<file path="config.mk">
export PLATFORM = asap7
export DESIGN_NAME = prod_accumulator
export DESIGN_NICKNAME = d
export VERILOG_FILES = /design/src/rtl/prod_acc_pkg.sv /design/src/rtl/prod_acc_sat_add.sv /design/src/rtl/prod_accumulator.sv
export SDC_FILE = /design/constraint.sdc
export NUM_CORES = 1
export LEC_CHECK = 0
export ABC_AREA = 0
export BUFFER_PORTS_ARGS = -buffer_cell BUFx2_ASAP7_75t_R
export CORE_ASPECT_RATIO = 1.75
export CORE_MARGIN = 1
export CORE_UTILIZATION = 53
export CORNER = BC
export CTS_CLUSTER_SIZE = 10
export DETAILED_ROUTE_END_ITERATION = 8
export PLACE_DENSITY = 0.76
export SKIP_CTS_REPAIR_TIMING = 1
export SYNTH_ARGS = -nofsm -noshare
export SYNTH_HDL_FRONTEND = slang
export SYNTH_SLANG_ARGS = --single-unit
</file>
<file path="constraint.sdc">
# times in ps, capacitances in fF
create_clock -name clk -period 430 [get_ports clk]
set_input_delay 64.5 -clock clk [delete_from_list [all_inputs] [get_ports clk]]
set_output_delay 64.5 -clock clk [all_outputs]
set_load 2 [all_outputs]
</file>
<file path="src/rtl/prod_acc_pkg.sv">
// Shared types and default widths for the product accumulator.
package prod_acc_pkg;

  localparam int PROD_W_DEF = 32;
  localparam int ACC_W_DEF  = 40;
  localparam int LEN_W_DEF  = 8;

  typedef enum logic [1:0] {
    ST_IDLE = 2'd0,
    ST_ACC  = 2'd1,
    ST_DONE = 2'd2
  } state_e;

endpackage

</file>
<file path="src/rtl/prod_acc_sat_add.sv">
// Combinational saturating add of a zero-extended product onto the accumulator.
module prod_acc_sat_add
  import prod_acc_pkg::*;
#(
  parameter int PROD_W = PROD_W_DEF,
  parameter int ACC_W  = ACC_W_DEF
) (
  input  logic [ACC_W-1:0]  acc_in,
  input  logic [PROD_W-1:0] prod_in,
  output logic [ACC_W-1:0]  sum_out,
  output logic              ovf_out
);

  logic [ACC_W:0] sum_full;

  always_comb begin
    sum_full = {1'b0, acc_in} + (ACC_W+1)'(prod_in);
    ovf_out  = sum_full[ACC_W];
    sum_out  = sum_full[ACC_W] ? {ACC_W{1'b1}} : sum_full[ACC_W-1:0];
  end

endmodule

</file>
<file path="src/rtl/prod_accumulator.sv">
// Frame-based accumulator of unsigned multiplier products with saturation.
// state   | meaning
// IDLE    | waiting for start with a non-zero length; last result held
// ACC     | accepting products until the frame length is consumed
// DONE    | frame sum presented until downstream takes it
module prod_accumulator
  import prod_acc_pkg::*;
#(
  parameter int PROD_W = PROD_W_DEF,
  parameter int ACC_W  = ACC_W_DEF,
  parameter int LEN_W  = LEN_W_DEF
) (
  input  logic              clk,
  input  logic              rst_n,
  input  logic              clr,
  input  logic              start,
  input  logic [LEN_W-1:0]  len,
  input  logic              in_valid,
  output logic              in_ready,
  input  logic [PROD_W-1:0] prod,
  output logic              out_valid,
  input  logic              out_ready,
  output logic [ACC_W-1:0]  acc,
  output logic              ovf
);

  state_e            state_q, state_d;
  logic [ACC_W-1:0]  acc_q, acc_d;
  logic              ovf_q, ovf_d;
  logic [LEN_W-1:0]  rem_q, rem_d;

  logic [ACC_W-1:0]  sum_sat;
  logic              sum_ovf;
  logic              beat;

  prod_acc_sat_add #(
    .PROD_W (PROD_W),
    .ACC_W  (ACC_W)
  ) u_sat_add (
    .acc_in  (acc_q),
    .prod_in (prod),
    .sum_out (sum_sat),
    .ovf_out (sum_ovf)
  );

  always_comb begin
    state_d = state_q;
    acc_d   = acc_q;
    ovf_d   = ovf_q;
    rem_d   = rem_q;
    beat    = in_valid && (state_q == ST_ACC);

    if (clr) begin
      state_d = ST_IDLE;
      acc_d   = '0;
      ovf_d   = 1'b0;
      rem_d   = '0;
    end else begin
      unique case (state_q)
        ST_IDLE: begin
          if (start && (len != '0)) begin
            state_d = ST_ACC;
            acc_d   = '0;
            ovf_d   = 1'b0;
            rem_d   = len;
          end
        end
        ST_ACC: begin
          if (beat) begin
            acc_d = sum_sat;
            ovf_d = ovf_q | sum_ovf;
            rem_d = rem_q - LEN_W'(1);
            if (rem_q == LEN_W'(1)) state_d = ST_DONE;
          end
        end
        ST_DONE: begin
          if (out_ready) state_d = ST_IDLE;
        end
        default: state_d = ST_IDLE;
      endcase
    end
  end

  always_ff @(posedge clk or negedge rst_n) begin
    if (!rst_n) begin
      state_q <= ST_IDLE;
      acc_q   <= '0;
      ovf_q   <= 1'b0;
      rem_q   <= '0;
    end else begin
      state_q <= state_d;
      acc_q   <= acc_d;
      ovf_q   <= ovf_d;
      rem_q   <= rem_d;
    end
  end

  // Handshake outputs come from state alone so in_valid/out_ready never reach them.
  assign in_ready  = (state_q == ST_ACC);
  assign out_valid = (state_q == ST_DONE);
  assign acc       = acc_q;
  assign ovf       = ovf_q;

endmodule

</file>
==> qor.csv, run 1 <==
metric,value,unit
outcome,finished clean,
1st-pass router iterations,4,
Avg WL per Cell,2.15,um
root buf cell,BUFx4,
Most Frequent Cell on Critical Path,AO21x1,
measured slew at the worst slew-check pin,193,ps
worst skew pair latency,46,ps
Final ANT Viol Nets,0,
worst hold path class,primary input to flip-flop,
fin. max-slew vios,0,
footprint of the multi-input gates,50.5,sq um
WL M2,540,um
Final Hold Viols,0,
fraction of layout cells with a size suffix above 1,38.2,%
"Seq/Total Area, Yosys",25.8,%
"top cells by area, synth","DFFASRHQNx1 (26%), AO21x1 (9.8%), XNOR2x2 (8.4%), AND2x2 (5.8%), AO32x1 (5.8%)",
Mapped Area,74.9,sq um
CP startpoint,acc[0]$_DFFE_PN0P_,
fill cell count,796,
Peak VDD IR,2.41,mV
Detailed Route Iter0 Violations,219,
Post-Layout Cell Count,841,
htree depth,2,
CP required,473,ps
dpl cells,833,
Initial Util,54.6,%
final net count,773,
setup TNS,0,ps
Lkg Pwr,51.9,nW
headroom to the max-slew limit,39.8,%
# diodes,0,
M4 WL,134,um
gr usage total,11.1,%
critical path class,flip-flop to flip-flop,
Yosys reg bits,51,
largest net degree at the start of global routing,52,
crit path time final,376,ps
CTS Buf Count,5,
count of cell types in the netlist,39,
PnR worst setup slack,54.3,ps
Critical Path Start Type,flip-flop,
total gr overflow,0,
CP peak stage delay,55,ps
first-pass GRT wire length,2890,um
cells after synthesis,602,
Die Ht,17.7,um
area grow syn2layout,14.9,%
yosys warns,1,
routed wire length,1810,um
maxcap violations,0,
CTS tree,built,
die area,195,sq um
power per cell area,5540,mW/mm^2
Die W,11.0,um
vias per cell,7.56,
Top Ports,89,
Critical-path top delay cell,AND3x2,
Final setup viols,0,
"most common cell after layout, fill and taps aside",BUFx2,
Crit. End Element,flip-flop,
Final Cycle Share,87.4,%
post-synth top area share,25.8,%
fmax,2660,MHz
detailed-route DRC error count,0,
min-delay src,out_ready,
CP max FO,32,
routed length on M3,1080,um
core area,137,sq um
Place WS,37.5,ps
Layout Skew,3.77,ps
R2R Path Start,acc[0]$_DFFE_PN0P_,
vias after detailed routing,6359,
PortBufs,88,
Final Util,62.8,%
average size of a mapped cell,0.124,sq um
vias in the first global route,6117,
# rows,57,
RSZ-0062 raised after global routing,false,
"CTS clk-pin slew, worst paths",24,ps
clk sink count,51,
final RePlAce weighted congestion,0.588,
most frequent cells in the layout,"BUFx2 (88), AO21x1 (84), INVx1 (58)",
CP Cell Sequence,INVx1 -> NAND2x1 -> FAx1 -> MAJx2 -> OA211x2 -> OA31x2 -> OR3x1 -> AO21x1 -> AO21x1 -> AND3x2 -> AND2x2 -> OR4x1,
top cell type by total area after synthesis,DFFASRHQNx1,
Clock Path Buffers,2,
FF/Latch Area,19.3,sq um
Critical Path AT,419,ps
dpl hpwl,1370,um
-- state kept, by name, summed over array words and instances (netlist names) --
name and count:
acc 40, rem_q 8, state_q 2, ovf 1
-- cell usage after synthesis, drive strengths merged --
cell type,instances
AO32,37
AO211,2
AO221,14
OAI21,29
NAND3,1
AOI21,10
OR2,11
AO21,84
XNOR2,39
AND5,2
AOI22,2
INV,66
FA,1
MAJ,16
OA21,14
NOR3,1
OR5,2
OA31,1
OR3,10
OAI22,1
AND3,38
DFFASRHQN,51
AO31,1
AND4,7
AO222,1
BUF,25
XOR2,14
AOI211,1
TIEHI,1
OR4,5
OA211,20
NAND2,25
NOR2,8
AND2,50
AO22,12
-- layout make-up --
| type | instances | share of cell area, % |
|---|---|---|
| multi-input cells | 459 | 58.7 |
| flip-flops and latches | 51 | 22.5 |
| repair buffers | 92 | 7.93 |
| well taps | 114 | 3.86 |
| inverters | 66 | 3.49 |
| tie cells | 51 | 2.59 |
| clock buffers | 5 | 0.593 |
| clock inverters | 3 | 0.322 |
-- cells by family after synthesis --
family	Yosys count	synth area share, %
other cells	1	0.0584
compound gates	229	33.8
buf+inv	91	6.62
simple gates	160	19.3
fa+ha+maj	17	3.08
xor+xnor	53	11.4
flops	51	25.8
-- worst paths after layout --
kind | end | slack, ps | depth (start not counted)
setup / recovery | acc[37]$_DFFE_PN0P_ | 54 | 12
hold / removal | state_q[1]$_DFFE_PN0P_ | 36 | 3
setup reg to reg | acc[37]$_DFFE_PN0P_ | 54 | 12
hold reg to reg | acc[39]$_DFFE_PN0P_ | 45 | 1
max in group asynchronous | acc[38]$_DFFE_PN0P_ | 341 | 1
min in group asynchronous | acc[20]$_DFFE_PN0P_ | 49 | 1
-- stage by stage --
| step | hold slack [ps] | power [mW] | cell area [sq um] |
|---|---|---|---|
| after floorplan | 41.6 | 0.330 | 77.1 |
| after global placement | 45.1 | 0.372 | 85.3 |
| after detailed placement | 44.9 | 0.375 | 85.3 |
| after CTS | 34.3 | 0.476 | 86.1 |
| after global routing | 34.2 | 0.491 | 86.1 |
| final | 36.2 | 0.477 | 86.1 |
-- critical path, delay by kind of cell, from the launching register on --
family | cells | cell delay, ps
AND/OR/NAND/NOR | 5 | 157
AO/OA/AOI/OAI | 4 | 101
adder cells (fa/ha/maj) | 2 | 48
flip-flops | 1 | 46
buffers and inverters | 1 | 15
-- per-layer routing --
metal  GRT usage (%)  up-vias  share of wire, %
M3              27.8      373                60
M7                 0        -                 0
M5              2.76        0               3.0
M2              20.2     3551                30
M1                 -     2384                 -
M6                 0        0                 0
M4              2.02       51               7.4
-- report_power, final --
| part | switching, mW | internal (mW) | leakage (nW) |
|---|---|---|---|
| Sequential | 0.0135 | 0.123 | 5.21 |
| Combinational | 0.124 | 0.114 | 46.1 |
| Clock | 0.0685 | 0.0336 | 0.593 |
| Total | 0.206 | 0.271 | 51.9 |
Note: power is estimated with default switching activity, not from simulation.
==> inputs of run 2 (changes only) <==
--- a/config.mk
+++ b/config.mk
@@ -7,7 +7,6 @@
 export LEC_CHECK = 0
 export ABC_AREA = 0
 export BUFFER_PORTS_ARGS = -buffer_cell BUFx2_ASAP7_75t_R
-export CORE_ASPECT_RATIO = 1.75
 export CORE_MARGIN = 1
 export CORE_UTILIZATION = 53
 export CORNER = BC
==> run 2 against run 1 <==
Routed wire length down 2.7%; fmax up 2.4%; combinational power about the same; clock skew up 0.066 ps; global-route usage down 0.18 points; hold slack worse by 2.0 ps; power down 0.25%; first-iteration DRC count down 34%; clock-buffer cell count unchanged; sequential cell count unchanged; sequential power about the same; largest power group unchanged.
==> qor.csv, run 2 (synthesis gave the netlist of run 1 again) <==
metric,value,unit,change
outcome,finished clean,,
measured slew at the worst slew-check pin,193,ps,+0.404 ps
Critical Path Start Type,flip-flop,,
Initial Util,54.5,%,-0.070 points
GR Layer Usage M3,23.3,%,-4.5 points
dpl cells,806,,-3.2%
final net count,774,,+0.13%
"CTS clk-pin slew, worst paths",24,ps,about the same
CP peak stage delay,46,ps,-9 ps
Top Ports,89,,unchanged
fmax,2720,MHz,+2.4%
fin. max-slew vios,0,,unchanged
Critical-path top delay cell,DFFASRHQNx1,,
Final ANT Viol Nets,0,,unchanged
GRT M2 Usage,24.8,%,+4.6 points
clk sink count,51,,unchanged
vias after detailed routing,6475,,+1.8%
power per cell area,5560,mW/mm^2,+0.46%
Critical Path AT,409,ps,-10 ps
most frequent cells in the layout,"BUFx2 (88), AO21x1 (84), INVx1 (58)",,
largest net degree at the start of global routing,52,,unchanged
max reg flops,40,,unchanged
fill cell count,806,,+1.3%
Most Frequent Cell on Critical Path,AO21x1,,
Peak VDD IR,2.91,mV,+21%
CP required,472,ps,about the same
final RePlAce weighted congestion,0.567,,-3.5%
total gr overflow,0,,unchanged
first-pass GRT wire length,2810,um,-2.7%
CP Cell Sequence,INVx1 -> NAND2x1 -> FAx1 -> MAJx2 -> OA211x2 -> OA31x2 -> OR3x1 -> AO21x1 -> AO21x1 -> AND3x2 -> BUFx6f -> AO21x1 -> AO32x1,,
CTS tree,built,,
gr usage total,10.9,%,-0.18 points
maxcap violations,0,,unchanged
dpl hpwl,1320,um,-4.0%
Avg WL per Cell,2.16,um,+0.52%
Final setup viols,0,,unchanged
Most Crowded Layer GR,M2,,
Detailed Route Iter0 Violations,144,,-34%
Final Hold Viols,0,,unchanged
Layout Skew,3.83,ps,+0.0656 ps
FF/Latch Area,19.3,sq um,unchanged
headroom to the max-slew limit,39.7,%,-0.13 points
1st-pass router iterations,4,,unchanged
Die W,13.9,um,+26%
area grow syn2layout,14.1,%,
worst skew pair latency,47,ps,about the same
# rows,43,,-25%
footprint of the multi-input gates,50.5,sq um,unchanged
# diodes,0,,unchanged
htree depth,2,,unchanged
Post-Layout Cell Count,814,,-3.2%
RSZ-0062 raised after global routing,false,,
core area,137,sq um,+0.13%
worst hold path class,primary input to flip-flop,,
critical path class,flip-flop to flip-flop,,
PortBufs,88,,unchanged
Crit. End Element,flip-flop,,
CTS Buf Count,5,,unchanged
Lkg Pwr,52.2,nW,+0.57%
die area,193,sq um,-0.96%
M4 GRT Util,2.40,%,+0.38 points
crit path time final,367,ps,-8.72 ps
Clock Path Buffers,2,,unchanged
Hold Slack,34.2,ps,-2.02 ps
vias per cell,7.95,,+5.2%
Die Ht,13.9,um,-22%
detailed-route DRC error count,0,,unchanged
setup TNS,0,ps,unchanged
vias in the first global route,6015,,-1.7%
CP max FO,17,,-47%
fraction of layout cells with a size suffix above 1,38.3,%,+0.085 points
routed wire length,1760,um,-2.7%
"most common cell after layout, fill and taps aside",BUFx2,,
Final Cycle Share,85.3,%,-2.0 points
root buf cell,BUFx4,,
run 2: changes by cell type in the layout (fill, tap and decap cells not counted):
cell and delta:
BUFx6f +2, BUFx3 -1
run 2: path summary, 6_finish.rpt:
check,end,slack [ps],cells past startpoint,startpoint
max in group asynchronous,rem_q[3]$_DFFE_PN0P_,342,1,rst_n
worst max register to register,acc[20]$_DFFE_PN0P_,63,13,acc[0]$_DFFE_PN0P_
worst min register to register,acc[39]$_DFFE_PN0P_,45,1,acc[39]$_DFFE_PN0P_
worst min-delay path,state_q[1]$_DFFE_PN0P_,34,3,out_ready
worst max-delay path,acc[20]$_DFFE_PN0P_,63,13,acc[0]$_DFFE_PN0P_
min in group asynchronous,acc[19]$_DFFE_PN0P_,47,1,rst_n
run 2: where the power goes:
group	leakage (nW)	internal [mW]	switching (mW)	total, mW
Combinational	46.4	0.114	0.123	0.237
Sequential	5.21	0.123	0.0135	0.137
Clock	0.593	0.0335	0.0681	0.102
Total	52.2	0.271	0.205	0.475
run 2: final cells by class:
| type | count | area share [%] |
|---|---|---|
| Tap cell | 86 | 2.94 |
| Inverter | 66 | 3.52 |
| Sequential cell | 51 | 22.6 |
| Clock inverter | 3 | 0.324 |
| Multi-Input combinational cell | 459 | 59.2 |
| Timing Repair Buffer | 93 | 8.23 |
| Clock buffer | 5 | 0.597 |
| Tie cell | 51 | 2.61 |
run 2: per-layer routing:
layer	up-vias	wire length (um)
M1	2387	-
M2	3568	637
M3	453	897
M4	67	170
M5	0	54
M6	0	0
M7	-	0
run 2: metrics by stage:
| step | setup slack [ps] | power [mW] | cell area [sq um] | util [%] |
|---|---|---|---|---|
| final | 63.0 | 0.475 | 85.4 | 62.2 |
| after global routing | 52.6 | 0.492 | 85.4 | 62.2 |
| after CTS | 65.7 | 0.476 | 85.4 | 62.2 |
| after detailed placement | 48.3 | 0.375 | 84.7 | 61.7 |
| after global placement | 53.8 | 0.373 | 84.7 | 61.7 |
| after floorplan | 109 | 0.330 | 77.1 | - |
run 2: worst max-delay path, delay by kind of cell (launching register included):
kind	cells	cell delay [ps]
adder cells (fa/ha/maj)	2	47
buffers and inverters	2	41
AO/OA/AOI/OAI	6	140
flip-flops	1	46
AND/OR/NAND/NOR	3	81
